This design was run with modified .lib files in place of the original ASAP7 PDK's. Gate delays, capacitances and power were changed (see the excerpt below), so these are not the results of the original ASAP7. The PDK's .lef, .gds and wire RC files are unchanged.

**config.mk**
```make
export PLATFORM = asap7
export DESIGN_NAME = vga_timing_gen
export DESIGN_NICKNAME = d
export VERILOG_FILES = /design/src/rtl/vga_pkg.sv /design/src/rtl/vga_pix_tick.sv /design/src/rtl/vga_timing_gen.sv
export SDC_FILE = /design/constraint.sdc
export NUM_CORES = 1
export LEC_CHECK = 0
export ABC_AREA = 1
export BUFFER_PORTS_ARGS = -buffer_cell BUFx2_ASAP7_75t_R
export CAP_MARGIN = 20
export CORE_UTILIZATION = 30
export CORNER = TC
export CTS_CLUSTER_DIAMETER = 10
export DETAILED_ROUTE_END_ITERATION = 8
export GPL_TIMING_DRIVEN = 0
export SLEW_MARGIN = 25
export SYNTH_ARGS = -nofsm -noshare
export SYNTH_HDL_FRONTEND = slang
export SYNTH_SLANG_ARGS = --single-unit
export TC_NLDM_LIB_FILES = /design/modified/asap7sc7p5t_AO_RVT_TT_nldm_211120.lib /design/modified/asap7sc7p5t_INVBUF_RVT_TT_nldm_220122.lib /design/modified/asap7sc7p5t_OA_RVT_TT_nldm_211120.lib /design/modified/asap7sc7p5t_SIMPLE_RVT_TT_nldm_211120.lib /design/modified/asap7sc7p5t_SEQ_RVT_TT_nldm_220123.lib
```
**constraint.sdc**
```tcl
# times in ps, capacitances in fF
create_clock -name clk -period 200 [get_ports clk]
set_clock_uncertainty 5 [all_clocks]
set_input_delay 40 -clock clk [delete_from_list [all_inputs] [get_ports clk]]
set_output_delay 40 -clock clk [all_outputs]
set_load 1 [all_outputs]
```
**src/rtl/vga_pkg.sv**
```systemverilog
// Shared VGA timing defaults (640x480@60 from a 100 MHz clock) and a small
// window-decode helper used by the timing generator.
package vga_pkg;

  localparam int VGA_CLK_DIV  = 4;
  localparam int VGA_H_ACTIVE = 640;
  localparam int VGA_H_FP     = 16;
  localparam int VGA_H_SYNC   = 96;
  localparam int VGA_H_BP     = 48;
  localparam int VGA_V_ACTIVE = 480;
  localparam int VGA_V_FP     = 10;
  localparam int VGA_V_SYNC   = 2;
  localparam int VGA_V_BP     = 33;
  localparam bit VGA_SYNC_POL = 1'b0;

  localparam int VGA_H_TOTAL = VGA_H_ACTIVE + VGA_H_FP + VGA_H_SYNC + VGA_H_BP;
  localparam int VGA_V_TOTAL = VGA_V_ACTIVE + VGA_V_FP + VGA_V_SYNC + VGA_V_BP;

  // True when a counter value lies in the inclusive window [lo, hi].
  function automatic logic in_window(input logic [9:0] c,
                                     input logic [9:0] lo,
                                     input logic [9:0] hi);
    return (c >= lo) && (c <= hi);
  endfunction

endpackage

```
**src/rtl/vga_pix_tick.sv**
```systemverilog
// Pixel clock-enable: a one-clk pulse every CLK_DIV system clocks.
// No derived clock is generated; everything downstream stays on clk.
module vga_pix_tick #(
  parameter int CLK_DIV = 4
) (
  input  logic clk,
  input  logic rst_n,
  output logic pix_tick
);

  localparam int CW = (CLK_DIV > 1) ? $clog2(CLK_DIV) : 1;
  localparam logic [CW-1:0] LAST = CW'(CLK_DIV - 1);

  logic [CW-1:0] cnt;

  // Free-running divider counter, 0..CLK_DIV-1, restarting at 0 out of reset.
  always_ff @(posedge clk or negedge rst_n) begin
    if (!rst_n) begin
      cnt <= '0;
    end else if (cnt == LAST) begin
      cnt <= '0;
    end else begin
      cnt <= cnt + 1'b1;
    end
  end

  // Gated with rst_n so the enable is quiet during reset even when CLK_DIV=1.
  assign pix_tick = rst_n && (cnt == LAST);

endmodule

```
**src/rtl/vga_timing_gen.sv**
```systemverilog
// VGA timing generator: pixel/line counters, sync/blank decode and a
// two-stage alignment pipeline matching the colouriser's one-clk register.
module vga_timing_gen import vga_pkg::*; #(
  parameter int CLK_DIV  = VGA_CLK_DIV,
  parameter int H_ACTIVE = VGA_H_ACTIVE,
  parameter int H_FP     = VGA_H_FP,
  parameter int H_SYNC   = VGA_H_SYNC,
  parameter int H_BP     = VGA_H_BP,
  parameter int V_ACTIVE = VGA_V_ACTIVE,
  parameter int V_FP     = VGA_V_FP,
  parameter int V_SYNC   = VGA_V_SYNC,
  parameter int V_BP     = VGA_V_BP,
  parameter bit SYNC_POL = VGA_SYNC_POL
) (
  input  logic       clk,
  input  logic       rst_n,
  output logic       pix_tick,
  output logic [9:0] x,
  output logic [9:0] y,
  output logic       frame_start,
  input  logic [3:0] r_in,
  input  logic [3:0] g_in,
  input  logic [3:0] b_in,
  output logic [3:0] vga_r,
  output logic [3:0] vga_g,
  output logic [3:0] vga_b,
  output logic       hsync,
  output logic       vsync
);

  localparam int H_TOTAL = H_ACTIVE + H_FP + H_SYNC + H_BP;
  localparam int V_TOTAL = V_ACTIVE + V_FP + V_SYNC + V_BP;

  localparam logic [9:0] H_LAST   = 10'(H_TOTAL - 1);
  localparam logic [9:0] V_LAST   = 10'(V_TOTAL - 1);
  localparam logic [9:0] H_ACT    = 10'(H_ACTIVE);
  localparam logic [9:0] V_ACT    = 10'(V_ACTIVE);
  localparam logic [9:0] HS_FIRST = 10'(H_ACTIVE + H_FP);
  localparam logic [9:0] HS_LAST  = 10'(H_ACTIVE + H_FP + H_SYNC - 1);
  localparam logic [9:0] VS_FIRST = 10'(V_ACTIVE + V_FP);
  localparam logic [9:0] VS_LAST  = 10'(V_ACTIVE + V_FP + V_SYNC - 1);

  logic [9:0] h_cnt;
  logic [9:0] v_cnt;
  logic       act;
  logic       hs;
  logic       vs;
  logic       act_d1;
  logic       hs_d1;
  logic       vs_d1;

  vga_pix_tick #(
    .CLK_DIV(CLK_DIV)
  ) u_pix_tick (
    .clk     (clk),
    .rst_n   (rst_n),
    .pix_tick(pix_tick)
  );

  assign x = h_cnt;
  assign y = v_cnt;

  // Raster counters: h steps on each pixel tick, v steps when h wraps.
  always_ff @(posedge clk or negedge rst_n) begin
    if (!rst_n) begin
      h_cnt <= '0;
      v_cnt <= '0;
    end else if (pix_tick) begin
      if (h_cnt == H_LAST) begin
        h_cnt <= '0;
        if (v_cnt == V_LAST) begin
          v_cnt <= '0;
        end else begin
          v_cnt <= v_cnt + 10'd1;
        end
      end else begin
        h_cnt <= h_cnt + 10'd1;
      end
    end
  end

  // One-clk pulse following the edge that wraps the raster back to (0,0).
  always_ff @(posedge clk or negedge rst_n) begin
    if (!rst_n) begin
      frame_start <= 1'b0;
    end else begin
      frame_start <= pix_tick && (h_cnt == H_LAST) && (v_cnt == V_LAST);
    end
  end

  // Stage 0: visible-area and sync windows decoded straight from the counters.
  always_comb begin
    act = (h_cnt < H_ACT) && (v_cnt < V_ACT);
    hs  = in_window(h_cnt, HS_FIRST, HS_LAST);
    vs  = in_window(v_cnt, VS_FIRST, VS_LAST);
  end

  // Stage 1: delay the decode one clk so it lines up with the colouriser output.
  always_ff @(posedge clk or negedge rst_n) begin
    if (!rst_n) begin
      act_d1 <= 1'b0;
      hs_d1  <= 1'b0;
      vs_d1  <= 1'b0;
    end else begin
      act_d1 <= act;
      hs_d1  <= hs;
      vs_d1  <= vs;
    end
  end

  // Stage 2: blank-gate the colour and drive the sync pins at their active level.
  always_ff @(posedge clk or negedge rst_n) begin
    if (!rst_n) begin
      vga_r <= 4'd0;
      vga_g <= 4'd0;
      vga_b <= 4'd0;
      hsync <= ~SYNC_POL;
      vsync <= ~SYNC_POL;
    end else begin
      vga_r <= act_d1 ? r_in : 4'd0;
      vga_g <= act_d1 ? g_in : 4'd0;
      vga_b <= act_d1 ? b_in : 4'd0;
      hsync <= hs_d1 ? SYNC_POL : ~SYNC_POL;
      vsync <= vs_d1 ? SYNC_POL : ~SYNC_POL;
    end
  end

endmodule

```
**asap7_excerpts/config.mk**
```make
# Some lines of asap7/config.mk
# The design's config.mk overrides what is set with ?=.
export DONT_USE_CELLS          = *x1p*_ASAP7* *xp*_ASAP7*
export DONT_USE_CELLS          += SDF* ICG*
export PLACE_DENSITY ?= 0.60
export MIN_ROUTING_LAYER       ?= M2
export MIN_CLK_ROUTING_LAYER   ?= M4
export MAX_ROUTING_LAYER       ?= M7
```
**asap7_excerpts/tech.lef**
```lef
# Some lines of asap7/lef/asap7_tech_1x_201209.lef
LAYER M2
  TYPE ROUTING ;
  DIRECTION HORIZONTAL ;
  WIDTH 0.018 ;
  PITCH 0.045 0.036 ;
END M2
LAYER M3
  TYPE ROUTING ;
  DIRECTION VERTICAL ;
  PITCH 0.036 ;
  WIDTH 0.018 ;
END M3
LAYER M4
  TYPE ROUTING ;
  DIRECTION HORIZONTAL ;
  PITCH 0.048 ;
  WIDTH 0.024 ;
END M4
LAYER M5
  TYPE ROUTING ;
  DIRECTION VERTICAL ;
  PITCH 0.048 ;
  WIDTH 0.024 ;
END M5
LAYER M6
  TYPE ROUTING ;
  DIRECTION HORIZONTAL ;
  PITCH 0.064 ;
  WIDTH 0.032 ;
END M6
LAYER M7
  TYPE ROUTING ;
  DIRECTION VERTICAL ;
  PITCH 0.064 ;
  WIDTH 0.032 ;
  TYPE ROUTING ;
  DIRECTION VERTICAL ;
END M7
# Some lines of asap7/lef/asap7sc7p5t_28_R_1x_220121a.lef
SITE asap7sc7p5t
  CLASS CORE ;
  SIZE 0.054 BY 0.270 ;
END asap7sc7p5t
```
**asap7_excerpts/setRC.tcl**
```tcl
# Some lines of asap7/setRC.tcl
# Resistance in kohm and capacitance in fF, per um of wire. Final timing uses extracted values instead.
set_layer_rc -layer M2 -resistance 4.62311E-02 -capacitance 1.84542E-01
set_layer_rc -layer M3 -resistance 3.63251E-02 -capacitance 1.53955E-01
set_layer_rc -layer M4 -resistance 2.03083E-02 -capacitance 1.89434E-01
set_layer_rc -layer M5 -resistance 1.93005E-02 -capacitance 1.71593E-01
set_layer_rc -layer M6 -resistance 1.18619E-02 -capacitance 1.76146E-01
set_layer_rc -layer M7 -resistance 1.25311E-02 -capacitance 1.47030E-01
set_wire_rc -signal -resistance 3.23151E-02 -capacitance 1.73323E-01
set_wire_rc -clock -resistance 5.13971E-02 -capacitance 1.44549E-01
```
**asap7_excerpts/modified/cells.lib**
```liberty
/* Modified .lib (not the original ASAP7 values) */
/* Excerpt of the modified library that the flow read. Cells: for some kinds of gate, the type with
   the most instances after synthesis of run 1. It also covers part of the worst setup path after
   layout of run 1. Some of that path's arcs have their delay table, with only the index points near
   the path's slews and loads. Further tables are examples, with their first few index points only.
   Units and nominal conditions, the same in each file, are given once. Other cells, attributes and
   tables are omitted. */
/* /design/modified/asap7sc7p5t_AO_RVT_TT_nldm_211120.lib (modified) */
library (asap7sc7p5t_AO_RVT_TT_nldm_211120) {
  delay_model : table_lookup;
  capacitive_load_unit (1,ff);
  leakage_power_unit : "1pW";
  time_unit : "1ps";
  voltage_unit : "1V";
  input_threshold_pct_fall : 50;
  input_threshold_pct_rise : 50;
  nom_voltage : 0.7;
  output_threshold_pct_fall : 50;
  output_threshold_pct_rise : 50;
  slew_lower_threshold_pct_fall : 10;
  slew_lower_threshold_pct_rise : 10;
  slew_upper_threshold_pct_fall : 90;
  slew_upper_threshold_pct_rise : 90;
  lu_table_template (delay_template_7x7_x1) {
    variable_1 : input_net_transition;
    variable_2 : total_output_net_capacitance;
  }
  cell (AOI21x1_ASAP7_75t_R) {
    area : 0.11664;
    leakage_power () {
      value : 148.542;
    }
    pin (Y) {
      direction : output;
      function : "(!A1 * !B) + (!A2 * !B)";
      timing () {
        related_pin : "A1";
        timing_sense : negative_unate;
        timing_type : combinational;
        cell_rise (delay_template_7x7_x1) {
          index_1 ("5, 10");
          index_2 ("0.36, 0.72");
          values ( \
            "7.48383, 8.8834", \
            "8.62616, 10.0125" \
          );
        }
      }
    }
    pin (A1) {
      direction : input;
      capacitance : 1.07914;
    }
    pin (A2) {
      direction : input;
      capacitance : 0.93439;
    }
    pin (B) {
      direction : input;
      capacitance : 1.10034;
    }
  }
}
/* /design/modified/asap7sc7p5t_INVBUF_RVT_TT_nldm_220122.lib (modified) */
library (asap7sc7p5t_INVBUF_RVT_TT_nldm_211120) {
  lu_table_template (delay_template_7x7_x1) {
    variable_1 : input_net_transition;
    variable_2 : total_output_net_capacitance;
  }
  cell (BUFx12f_ASAP7_75t_R) {
    area : 0.26244;
    leakage_power () {
      value : 982.254;
    }
    pin (Y) {
      direction : output;
      function : "A";
    }
    pin (A) {
      direction : input;
      capacitance : 2.6006;
    }
  }
  cell (BUFx2_ASAP7_75t_R) {
    area : 0.0729;
    pin (Y) {
      direction : output;
      function : "A";
      timing () {
        related_pin : "A";
        timing_sense : positive_unate;
        timing_type : combinational;
        cell_rise (delay_template_7x7_x1) {
          index_1 ("20, 40, 80");
          index_2 ("1.44, 2.88");
          values ( \
            "22.4298, 25.7702", \
            "27.9054, 31.3504", \
            "35.3253, 38.8729" \
          );
        }
      }
    }
    pin (A) {
      direction : input;
      capacitance : 0.59305;
    }
  }
  cell (INVx1_ASAP7_75t_R) {
    area : 0.04374;
    leakage_power () {
      value : 95.667;
    }
    pin (Y) {
      direction : output;
      function : "!A";
    }
    pin (A) {
      direction : input;
      capacitance : 0.607529;
    }
  }
  cell (INVx3_ASAP7_75t_R) {
    area : 0.0729;
    pin (Y) {
      direction : output;
      function : "!A";
      timing () {
        related_pin : "A";
        timing_sense : negative_unate;
        timing_type : combinational;
        cell_rise (delay_template_7x7_x1) {
          index_1 ("10, 20, 40, 80");
          index_2 ("2.88, 5.76");
          values ( \
            "9.68263, 13.5959", \
            "12.8655, 17.4327", \
            "17.4242, 23.6685", \
            "23.5587, 32.1401" \
          );
        }
      }
    }
    pin (A) {
      direction : input;
      capacitance : 1.73152;
    }
  }
}
/* /design/modified/asap7sc7p5t_OA_RVT_TT_nldm_211120.lib (modified) */
library (asap7sc7p5t_OA_RVT_TT_nldm_211120) {
  lu_table_template (delay_template_7x7_x1) {
    variable_1 : input_net_transition;
    variable_2 : total_output_net_capacitance;
  }
  cell (OAI21x1_ASAP7_75t_R) {
    area : 0.11664;
    leakage_power () {
      value : 135.882;
    }
    pin (Y) {
      direction : output;
      function : "(!A1 * !A2) + (!B)";
      timing () {
        related_pin : "A1";
        timing_sense : negative_unate;
        timing_type : combinational;
        cell_rise (delay_template_7x7_x1) {
          index_1 ("5, 10");
          index_2 ("0.72, 1.44");
          values ( \
            "7.23212, 9.22698", \
            "8.29402, 10.3089" \
          );
        }
      }
    }
    pin (A1) {
      direction : input;
      capacitance : 0.878796;
    }
    pin (A2) {
      direction : input;
      capacitance : 0.752473;
    }
    pin (B) {
      direction : input;
      capacitance : 0.988045;
    }
  }
}
/* /design/modified/asap7sc7p5t_SIMPLE_RVT_TT_nldm_211120.lib (modified) */
library (asap7sc7p5t_SIMPLE_RVT_TT_nldm_211120) {
  lu_table_template (delay_template_7x7_x1) {
    variable_1 : input_net_transition;
    variable_2 : total_output_net_capacitance;
  }
  power_lut_template (power_template_7x7_x1) {
    variable_1 : input_transition_time;
    variable_2 : total_output_net_capacitance;
  }
  cell (AND3x1_ASAP7_75t_R) {
    area : 0.08748;
    leakage_power () {
      value : 107.813;
    }
    pin (Y) {
      direction : output;
      function : "(A * B * C)";
      timing () {
        related_pin : "A";
        timing_sense : positive_unate;
        timing_type : combinational;
        cell_rise (delay_template_7x7_x1) {
          index_1 ("5, 10");
          index_2 ("0.72, 1.44, 2.88");
          values ( \
            "22.1222, 25.9425, 32.4757", \
            "23.431, 27.299, 33.7572" \
          );
        }
      }
    }
    pin (A) {
      direction : input;
      capacitance : 0.678218;
    }
    pin (B) {
      direction : input;
      capacitance : 0.635967;
    }
    pin (C) {
      direction : input;
      capacitance : 0.635133;
    }
  }
  cell (NAND2x1_ASAP7_75t_R) {
    area : 0.08748;
    leakage_power () {
      value : 175.172;
    }
    pin (Y) {
      direction : output;
      function : "(!A) + (!B)";
      timing () {
        related_pin : "A";
        timing_sense : negative_unate;
        timing_type : combinational;
        cell_rise (delay_template_7x7_x1) {
          index_1 ("5, 10");
          index_2 ("0.72, 1.44, 2.88");
          values ( \
            "6.64134, 8.53843, 12.2386", \
            "7.7392, 9.69856, 13.3864" \
          );
        }
      }
      internal_power () {
        related_pin : "B";
        rise_power (power_template_7x7_x1) {
          index_1 ("5, 10, 20");
          index_2 ("0.72, 1.44, 2.88");
          values ( \
            "0.316049, 0.328621, 0.338804", \
            "0.303615, 0.313465, 0.324859", \
            "0.291315, 0.29881, 0.310163" \
          );
        }
      }
    }
    pin (A) {
      direction : input;
      capacitance : 0.782245;
    }
    pin (B) {
      direction : input;
      capacitance : 0.782361;
    }
  }
  cell (NOR2x1_ASAP7_75t_R) {
    area : 0.08748;
    leakage_power () {
      value : 109.144;
    }
    pin (Y) {
      direction : output;
      function : "(!A * !B)";
      timing () {
        related_pin : "A";
        timing_sense : negative_unate;
        timing_type : combinational;
        cell_rise (delay_template_7x7_x1) {
          index_1 ("5, 10, 20");
          index_2 ("0.72, 1.44");
          values ( \
            "6.64724, 8.65669", \
            "7.72415, 9.74946", \
            "9.43397, 11.6876" \
          );
        }
      }
      internal_power () {
        related_pin : "B";
        rise_power (power_template_7x7_x1) {
          index_1 ("5, 10");
          index_2 ("0.72, 1.44, 2.88");
          values ( \
            "0.408265, 0.416266, 0.422016", \
            "0.395321, 0.407633, 0.411048" \
          );
        }
      }
    }
    pin (A) {
      direction : input;
      capacitance : 1.06144;
    }
    pin (B) {
      direction : input;
      capacitance : 1.07821;
    }
  }
  cell (OR3x1_ASAP7_75t_R) {
    area : 0.08748;
    leakage_power () {
      value : 91.8714;
    }
    pin (Y) {
      direction : output;
      function : "(A) + (B) + (C)";
      timing () {
        related_pin : "A";
        timing_sense : positive_unate;
        timing_type : combinational;
        cell_rise (delay_template_7x7_x1) {
          index_1 ("5, 10");
          index_2 ("0.72, 1.44");
          values ( \
            "14.7682, 18.1652", \
            "16.6282, 20.0187" \
          );
        }
      }
    }
    pin (A) {
      direction : input;
      capacitance : 0.485037;
    }
    pin (B) {
      direction : input;
      capacitance : 0.453511;
    }
    pin (C) {
      direction : input;
      capacitance : 0.453745;
    }
  }
  cell (TIEHIx1_ASAP7_75t_R) {
    area : 0.04374;
    leakage_power () {
      value : 1.3854;
    }
    pin (H) {
      direction : output;
      function : "1";
    }
  }
  cell (XOR2x2_ASAP7_75t_R) {
    area : 0.16038;
    leakage_power () {
      value : 378.086;
    }
    pin (Y) {
      direction : output;
      function : "(A * !B) + (!A * B)";
      timing () {
        related_pin : "A";
        timing_sense : positive_unate;
        timing_type : combinational;
        when : "!B";
        cell_rise (delay_template_7x7_x1) {
          index_1 ("5, 10, 20");
          index_2 ("1.44, 2.88");
          values ( \
            "17.022, 19.9089", \
            "17.9134, 20.7983", \
            "19.5663, 22.4377" \
          );
        }
      }
    }
    pin (A) {
      direction : input;
      capacitance : 0.930045;
    }
    pin (B) {
      direction : input;
      capacitance : 0.981751;
    }
  }
}
/* /design/modified/asap7sc7p5t_SEQ_RVT_TT_nldm_220123.lib (modified) */
library (asap7sc7p5t_SEQ_RVT_TT_nldm_220123) {
  lu_table_template (delay_template_7x7) {
    variable_1 : input_net_transition;
    variable_2 : total_output_net_capacitance;
  }
  power_lut_template (passive_power_template_7x1) {
    variable_1 : input_transition_time;
  }
  cell (DFFASRHQNx1_ASAP7_75t_R) {
    area : 0.37908;
    leakage_power () {
      value : 259.7;
    }
    pin (QN) {
      direction : output;
      function : "IQN";
      timing () {
        related_pin : "CLK";
        timing_sense : non_unate;
        timing_type : rising_edge;
        cell_fall (delay_template_7x7) {
          index_1 ("20, 40, 80");
          index_2 ("2.88, 5.76");
          values ( \
            "44.1068, 52.3", \
            "47.5641, 55.7597", \
            "52.5788, 60.7767" \
          );
        }
      }
    }
    pin (CLK) {
      direction : input;
      capacitance : 0.416609;
      internal_power () {
        when : "(!D * !RESETN * !SETN * !QN)";
        rise_power (passive_power_template_7x1) {
          index_1 ("5, 10, 20");
          values ( \
            "0.363139, 0.359187, 0.35255" \
          );
        }
      }
    }
    pin (D) {
      direction : input;
      capacitance : 0.505511;
    }
    pin (RESETN) {
      direction : input;
      capacitance : 0.665811;
    }
    pin (SETN) {
      direction : input;
      capacitance : 0.971505;
    }
    ff (IQN,IQNN) {
      clear : "!SETN";
      clocked_on : "CLK";
      next_state : "!D";
      preset : "!RESETN";
    }
  }
}
```
Results with the modified .lib:
======== After elaboration in Yosys (flattened, before gate mapping) ========
Index checks and enable logic that the tools add are counted.
operators by class
  add/sub/neg operators ................... 3
  muxes and demuxes ....................... 8
  $lt $le $gt $ge ......................... 6
  reduce and logical (&&, ||, !) cells .... 7
  equality and inequality tests ........... 3
operator list
  operator               count
  $add 10x1->10 const B  2
  $eq 10x10->1 const B   2
  $mux 10                2
  $mux 4                 3
  $ge 10x10->1 const B   1
  $ge 10x9->1 const B    1
  $le 10x10->1 const B   1
  $le 10x9->1 const B    1
  $lt 10x10->1 const B   1
  $lt 10x9->1 const B    1
  $logic_and 1x1->1      6
  $add 2x1->2 const B    1
  $eq 2x2->1 const B     1
  $mux 1                 2
  $mux 2                 1
  $reduce_and 2->1       1
word-level totals
  input bits .............................. 14
  output and inout bits ................... 36
  bits in registers ....................... 40

======== Logic depth before layout (Yosys ltp) ========
Gate-level depths: netlist of run 1.
  depth after elaboration ................. 4
  depth in mapped cells ................... 8
  mapped depth without buffers ............ 8

======== Cells and area by module ========
A second synthesis of run 1 with hierarchy kept.
unflattened totals
  cell total of the unflattened synthesis .. 222
  area total of the unflattened synthesis .. 32.236 um2
by module, submodules not included
  module          seq. area each (um2)  times used  cells an instance  area an instance (um2)
  vga_timing_gen  14.405                1           216                31.055
  vga_pix_tick    0.758                 1           6                  1.181

======== Worst setup path before layout of run 1 ========
Ideal clock, no wire load.
  path kind ............................... flip-flop to flip-flop
  start point ............................. register h_cnt[9] (netlist: x[9])
  end point ............................... register v_cnt[6] (netlist: y[6])
  path slack .............................. 51.6 ps
  period minus slack after synthesis ...... 148.4 ps
  setup time .............................. 11.5 ps
  data arrival time ....................... 131.9 ps
  data required time ...................... 183.5 ps
  cell stages (with the launch flop) ...... 8
  path through ............................ DFFASRHQNx1 INVx8 NAND2x2 NOR2x2 NAND3x2 BUFx12f NAND2x1 OAI21x1
between the ends
  cells in the longest elaborated chain, start to end .. 2
ends and longest elaborated chain
  item                        line                  text
  from (decl)                 vga_timing_gen.sv:43  logic [9:0] h_cnt;
  from (signal assigned)      vga_timing_gen.sv:77  h_cnt <= h_cnt + 10'd1;
  $eq 10x10->1                vga_timing_gen.sv:69  if (h_cnt == H_LAST) begin
  $reduce_and 2->1 (no line)  n/a
  to (signal assigned)        vga_timing_gen.sv:74  v_cnt <= v_cnt + 10'd1;
  to (decl)                   vga_timing_gen.sv:44  logic [9:0] v_cnt;
No other way between the ends.
A chain may end at the register's enable or synchronous reset.

======== Worst setup path after layout of run 1 ========
  start point ............................. register v_cnt[5] (netlist: y[5])
  end point ............................... output y[5]
RTL lines
  item       line                  text
  to (decl)  vga_timing_gen.sv:19  output logic [9:0] y,
No word-level cell between the ends.

======== Use of the excerpt's cells after synthesis of run 1 ========
instances and area
  library cell      count  total area (um2)
  NOR2x1            45     3.937
  INVx1             44     1.925
  DFFASRHQNx1       40     15.163
  NAND2x1           40     3.499
  OAI21x1           14     1.633
  XOR2x2            9      1.443
  INVx3             4      0.292
  AND3x1            3      0.262
  AOI21x1           2      0.233
  BUFx12f           1      0.262
  OR3x1             1      0.087
  BUFx2             1      0.073
  TIEHIx1           1      0.044
  other types (14)  37     4.943
  all cells         242    33.796

======== Cell delays on the worst setup path of the routed design of run 1 ========
Loads are pin plus wire capacitance. Wire resistance can move a delay away from a plain table lookup.
start of the path
  path kind ............................... flip-flop to output port
  launch clock arrival .................... 55.4 ps
arc by arc
  library cell  timing arc  edges         input wire delay (ps)  input slew (ps)  load (fF)  arc delay (ps)  arrival at the output (ps)
  DFFASRHQNx1   CLK -> QN   rise -> fall  0.0                    36.7             4.02       50.1            105.5
  INVx3         A -> Y      fall -> rise  0.3                    28.9             5.09       18.8            124.5
  BUFx2         A -> Y      rise -> rise  0.5                    23.2             1.12       22.5            147.6
at the end point
  data arrival time ....................... 147.7 ps
  data required time ...................... 155.0 ps
  path slack .............................. 7.3 ps

Results with the modified .lib:
==> results_dict.tcl, run 1 <==
set metrics [dict create \
    areaGrowthSynthToFinish_pct 34.8 \
    die_area_um2 159 \
    hold_class "primary input to flip-flop" \
    path_clk_slew_ps 38 \
    cts_buffer_depth 2 \
    synth.distinct_cells 27 \
    start_util_pct 30.3 \
    slew_headroom_pct 67.5 \
    p_total_mw 0.782 \
    critPathCaptureType "output port" \
    hp-start "r_in[1]" \
    synth.cell_area_um2 33.8 \
    worstPathRequired_ps 155 \
    synth_top_area_share_pct 44.9 \
    busiest_layer "M2" \
    fin_crit_sh_pct 96.3 \
    grt_util_m2_pct 9.93 \
    mostFrequentLayoutCells "BUFx2 (67), NOR2x1 (45), INVx1 (42)" \
    synthXorXnorAreaFrac_pct 4.79 \
    grt_max_degree 24 \
    die_h_um 12.6 \
    worst-slew-pin-transition_ps 104 \
    num_antenna_cells 0 \
    drt-initial-drc-count 23 \
    h-tree-depth 2 \
    path_class "flip-flop to output port" \
    globalRouteTotalUtil_pct 4.64 \
    avgSynthCellArea_um2 0.140 \
    core_region_area_um2 111 \
    drt-total-wl_um 596 \
    rsz0062_at_grt "false" \
    ys_seq_elements 40 \
    wl_m4_um 32 \
    numCtsBuffers 5 \
    critical_path.startpoint "y[5]" \
    p_per_area_mw_per_mm2 17200 \
    wl_per_cell_um 1.30 \
    drc 0 \
    fin_nets 393 \
    ios 50 \
    cts_sinks 40 \
    hold_viol 0 \
    status "complete, no violations" \
    io_buffers 49 \
    setup_tns_ps 0 \
    synthTopCellsByArea "DFFASRHQNx1 (45%), NOR2x1 (12%), NAND2x1 (10%), INVx1 (5.7%), OAI21x1 (4.8%)" \
    grt_pass1_vias 2111 \
    grt_pass1_wl_um 966 \
    ys.flop_type "DFFASRHQNx1" \
    worstPathArrival_ps 148 \
    cp-start-kind "flip-flop" \
    ant_nets 0 \
    via_count 2206 \
    gp_congestion 0.497 \
    wl_m2_um 241 \
    drive_above_1_share_pct 36.3 \
    die_w_um 12.6 \
    rows 39 \
    first_pass_iters 3 \
    cts_tree "built" \
    synth_fa_ha_area_share_pct 0 \
    pre_cts_ws_ps -47.6 \
    avgViaCountPerCell 4.82 \
    reg2reg_from "x[3]" \
    syn-instance-count 242 \
    route.m3.wl_um 302 \
    clk-insertion-delay-late_ps 56 \
    synth_top_cell_by_area "DFFASRHQNx1" \
    grtUsagem4_pct 1.16 \
    fmax_mhz 5190 \
    p_leak_nw 47.9 \
    synth_comb_area_leader "simple AND/OR/NAND/NOR gates" \
    seq_area_frac_synth_pct 44.9 \
    yosysWarnings 1 \
    worst_slack_ps 7.33 \
    synth_compound_area_share_pct 6.13 \
    final_common_cell "BUFx2" \
    maxCapViolations 0 \
    n_fill_cell 598 \
    ir_drop_uv 5290 \
    gr-total-overflow 0 \
    cp_max_fo 5 \
    synthArstFlopShare_pct 100 \
    synth-simple-area-share_pct 33.4 \
    finalSetupViolCount 0 \
    period_needed_ps 193 \
    cts-root-buf "BUFx2" \
    gr-usage-m3_pct 9.68 \
    post-dp-hpwl_um 442 \
    drv_slew 0 \
]
[metal layers]
| metal | vias up | share of wire, % |
|---|---|---|
| M1 | 931 | - |
| M7 | - | 0 |
| M4 | 23 | 5.4 |
| M6 | 0 | 0 |
| M3 | 88 | 51 |
| M5 | 0 | 3.4 |
| M2 | 1164 | 40 |
[registers in the layout, summed over array words and instances (netlist names)]
register / flops
x: 10
y: 10
vga_b: 4
vga_g: 4
vga_r: 4
u_pix_tick.cnt: 2
act_d1: 1
frame_start: 1
hs_d1: 1
hsync: 1
vs_d1: 1
vsync: 1
[final cells by class]
type | instances | area, um2 | share of cell area (%)
Tap cell | 78 | 2.27 | 4.99
Buffer | 3 | 0.481 | 1.06
Timing Repair Buffer | 93 | 7.33 | 16.1
Sequential cell | 40 | 15.2 | 33.3
Inverter | 58 | 2.99 | 6.56
Tie cell | 40 | 1.75 | 3.84
Multi-Input combinational cell | 138 | 15.0 | 32.9
Clock inverter | 3 | 0.219 | 0.480
Clock buffer | 5 | 0.365 | 0.800
[worst paths after layout]
check	endpoint	cells past startpoint	slack, ps
setup / recovery	y[5]	2	7
hold / removal	vga_r[1]	4	11
max in group asynchronous	vsync	2	126
setup reg to reg	y[2]	8	26
hold reg to reg	hsync	0	18
min in group asynchronous	y[6]	2	13
[power breakdown]
part | total (mW) | switching, mW | internal, mW
sequential | 0.344 | 0.0353 | 0.309
clock | 0.123 | 0.0778 | 0.0451
combinational | 0.315 | 0.131 | 0.185
total | 0.782 | 0.244 | 0.538
[logic make-up after synthesis]
kind of cell | after synthesis
AOI/OAI and AO/OA | 18
other | 1
buffers and inverters | 63
and+or+nand+nor | 110
xor gates and xnor gates | 10
DFF | 40
[what timing repair did]
item,CTS,global route
setup buffers,5,25
pin swaps,1,1
resized for setup,8,1
hold buffers,14,0
setup endpoints to repair,5,13
hold endpoints to repair,29,0
[cell usage after synthesis, types with 3 or more instances]
cell         number
NOR2x1           45
NOR3x1            4
INVx2             8
NAND3x1          10
AND3x1            3
OAI21x1          14
INVx1            44
INVx3             4
DFFASRHQNx1      40
XOR2x2            9
NAND2x1          40
[critical path, stage by stage, from the launching register on]
cell and delay (ps):
DFFASRHQNx1 50, INVx3 19, BUFx2 23
[through the flow]
stage / hold WS [ps] / cells / util, % / area, um2
2_1_floorplan: 18.7 / 281 / - / 35.5
3_3_place_gp: 19.3 / 408 / 37.1 / 41.3
3_5_place_dp: 19.3 / 408 / 37.1 / 41.3
4_1_cts: 9.07 / 434 / 39.0 / 43.5
5_1_grt: 8.19 / 458 / 40.9 / 45.5
6_report: 11.0 / 458 / 40.9 / 45.5
Power figures use the tool's default switching activity.
==> run 2, diff against run 1 <==
--- a/config.mk
+++ b/config.mk
@@ -16,5 +16,7 @@
 export SLEW_MARGIN = 25
 export SYNTH_ARGS = -nofsm -noshare
 export SYNTH_HDL_FRONTEND = slang
+export SYNTH_HIERARCHICAL = 1
+export SYNTH_MINIMUM_KEEP_SIZE = 0
 export SYNTH_SLANG_ARGS = --single-unit
 export TC_NLDM_LIB_FILES = /design/modified/asap7sc7p5t_AO_RVT_TT_nldm_211120.lib /design/modified/asap7sc7p5t_INVBUF_RVT_TT_nldm_220122.lib /design/modified/asap7sc7p5t_OA_RVT_TT_nldm_211120.lib /design/modified/asap7sc7p5t_SIMPLE_RVT_TT_nldm_211120.lib /design/modified/asap7sc7p5t_SEQ_RVT_TT_nldm_220123.lib
Results with the modified .lib:
==> run 2 against run 1 <==
  * Sequential power fell by 17%
  * Global-route usage is essentially flat
  * Hold slack better by 0.14 ps
  * Area after synthesis decreased by 4.6%
  * Clock-buffer cell count is the same
  * Clock power barely moved
  * Critical endpoint is now x[8]
==> results_dict.tcl, run 2 <==
set metrics [dict create \
    wl_m2_um 212 \
    synth.distinct_cells 25 \
    fin_crit_sh_pct 95.8 \
    rsz0062_at_grt "false" \
    p_total_mw 0.589 \
    drt-initial-drc-count 19 \
    synth_top_cell_by_area "DFFASRHQNx1" \
    cts_tree "built" \
    ir_drop_uv 4870 \
    h-tree-depth 2 \
    syn-instance-count 222 \
    setup_tns_ps 0 \
    die_area_um2 153 \
    final_common_cell "BUFx2" \
    synthTopCellsByCount "INVx1 (44), DFFASRHQNx1 (40), NOR2x1 (31), NAND2x1 (27), OAI21x1 (9)" \
    drive_above_1_share_pct 36.6 \
    cts_buffer_depth 2 \
    gr-total-overflow 0 \
    mostFrequentLayoutCells "BUFx2 (68), INVx1 (44), DFFASRHQNx1 (40), TIEHIx1 (40), NOR2x1 (31)" \
    synthTopCellsByArea "DFFASRHQNx1 (47%), NOR2x1 (8.4%), NAND2x1 (7.3%), INVx1 (6.0%), XOR2x2 (4.0%)" \
    worstPathRequired_ps 155 \
    ys_seq_elements 40 \
    regToRegSetupSlack_ps 20 \
    grt_pass1_vias 2030 \
    areaGrowthSynthToFinish_pct 30.4 \
    yosysWarnings 33 \
    drt-total-wl_um 532 \
    clk-insertion-delay-late_ps 54 \
    ant_nets 0 \
    highest-signal-layer "M5" \
    synth.cell_area_um2 32.2 \
    worstPathArrival_ps 147 \
    cts_sinks 40 \
    grt_pass1_wl_um 917 \
    drc 0 \
    fin_nets 352 \
    post-route-util_pct 39.7 \
    n_fill_cell 571 \
    ys.flop_type "DFFASRHQNx1" \
    seq_area_frac_synth_pct 47.0 \
    synth_top_area_share_pct 47.0 \
    die_h_um 12.4 \
    numCtsBuffers 5 \
    worst-slew-pin-transition_ps 103 \
    avgSynthCellArea_um2 0.145 \
    globalRouteTotalUtil_pct 4.61 \
    start_util_pct 30.5 \
    wl_m4_um 45 \
    finalSetupViolCount 0 \
    grt_max_degree 24 \
    status "complete, no violations" \
    cts-root-buf "BUFx2" \
    gp_congestion 0.504 \
    avgViaCountPerCell 4.88 \
    fmax_mhz 5220 \
    via_count 2027 \
    first_pass_iters 2 \
    hold_viol 0 \
    rows 38 \
    hold_class "primary input to flip-flop" \
    maxCapViolations 0 \
    cp_max_fo 4 \
    synthArstFlopShare_pct 100 \
    route.m3.wl_um 252 \
    period_needed_ps 192 \
    slew_headroom_pct 67.7 \
    core_region_area_um2 106 \
    wl_per_cell_um 1.28 \
    critPathCaptureType "output port" \
    p_per_area_mw_per_mm2 14000 \
    p_leak_nw 41.7 \
    io_buffers 49 \
    path_class "flip-flop to output port" \
    drv_slew 0 \
    ios 50 \
    path_clk_slew_ps 38 \
    cp-start-kind "flip-flop" \
    post-dp-hpwl_um 398 \
    num_antenna_cells 0 \
    die_w_um 12.4 \
    synth_most_common_cell "INVx1" \
]
==> run 2: cell types whose count changed after synthesis, sizes merged, moves of 2 or more <==
| cell | change |
|---|---|
| OAI21 | -5 |
| NOR2 | -9 |
| NAND2 | -8 |
| AOI21 | -2 |
| AO21 | +2 |
| BUF | -3 |
| NOR3 | +3 |
| NAND3 | -5 |
| OR3 | +2 |
==> run 2: report_power, final <==
group,internal (mW),leakage (nW),switching [mW]
registers,0.260,5.81,0.0252
logic,0.0995,35.1,0.0826
clock network,0.0452,0.840,0.0767
==> run 2: cells by family after synthesis <==
kind of cell / count (synthesis) / share of synthesized area [%]
other cells: 2 / 0.271
flops: 40 / 47.0
compound gates: 14 / 4.98
simple gates: 94 / 32.0
buf+inv: 60 / 9.59
xor+xnor: 12 / 6.11
==> run 2: final timing paths <==
check	from	endpoint	cells after the start
max in group asynchronous	rst_n	vsync	2
hold / removal	b_in[2]	vga_b[2]	4
setup / recovery	x[8]	x[8]	2
min in group asynchronous	rst_n	x[6]	2
hold reg to reg	vs_d1	vsync	0
setup reg to reg	u_pix_tick/cnt[0]	y[9]	9
==> run 2: what timing repair did <==
action	in CTS	in global routing
hold endpoints to repair	29	0
setup buffers	1	7
resized for setup	3	1
hold buffers	14	0
setup endpoints to repair	16	7
==> run 2: stage by stage <==
step	area, um2	cells	worst slack, ps	hold WS [ps]
after floorplan	33.9	260	29.1	18.7
after global placement	39.7	385	-93.6	19.3
after detailed placement	39.7	385	-95.1	19.3
after CTS	41.4	408	0.0727	9.03
after global routing	42.0	415	1.15	7.06
final	42.0	415	8.47	11.1
==> run 2: layout make-up <==
cell class / instances / area [um2] / share of cell area [%]
sequential: 40 / 15.2 / 36.1
multi-input combinational: 120 / 13.9 / 33.0
timing repair buffer: 71 / 5.34 / 12.7
inverter: 58 / 2.89 / 6.87
tap: 76 / 2.22 / 5.27
tie: 40 / 1.75 / 4.16
clock buffer: 5 / 0.365 / 0.867
clock inverter: 3 / 0.219 / 0.520
buffer: 2 / 0.219 / 0.520
==> run 2: worst max-delay path: stages, from the launching register on <==
cell and delay [ps]:
DFFASRHQNx1 53, INVx3 17, BUFx2 22
==> run 2: per-layer routing <==
layer / global-route usage [%] / vias to the layer above
M4: 2.08 / 30
M7: 0 / -
M1: - / 822
M3: 9.12 / 85
M5: 1.39 / 0
M2: 10.1 / 1090
M6: 0 / 0
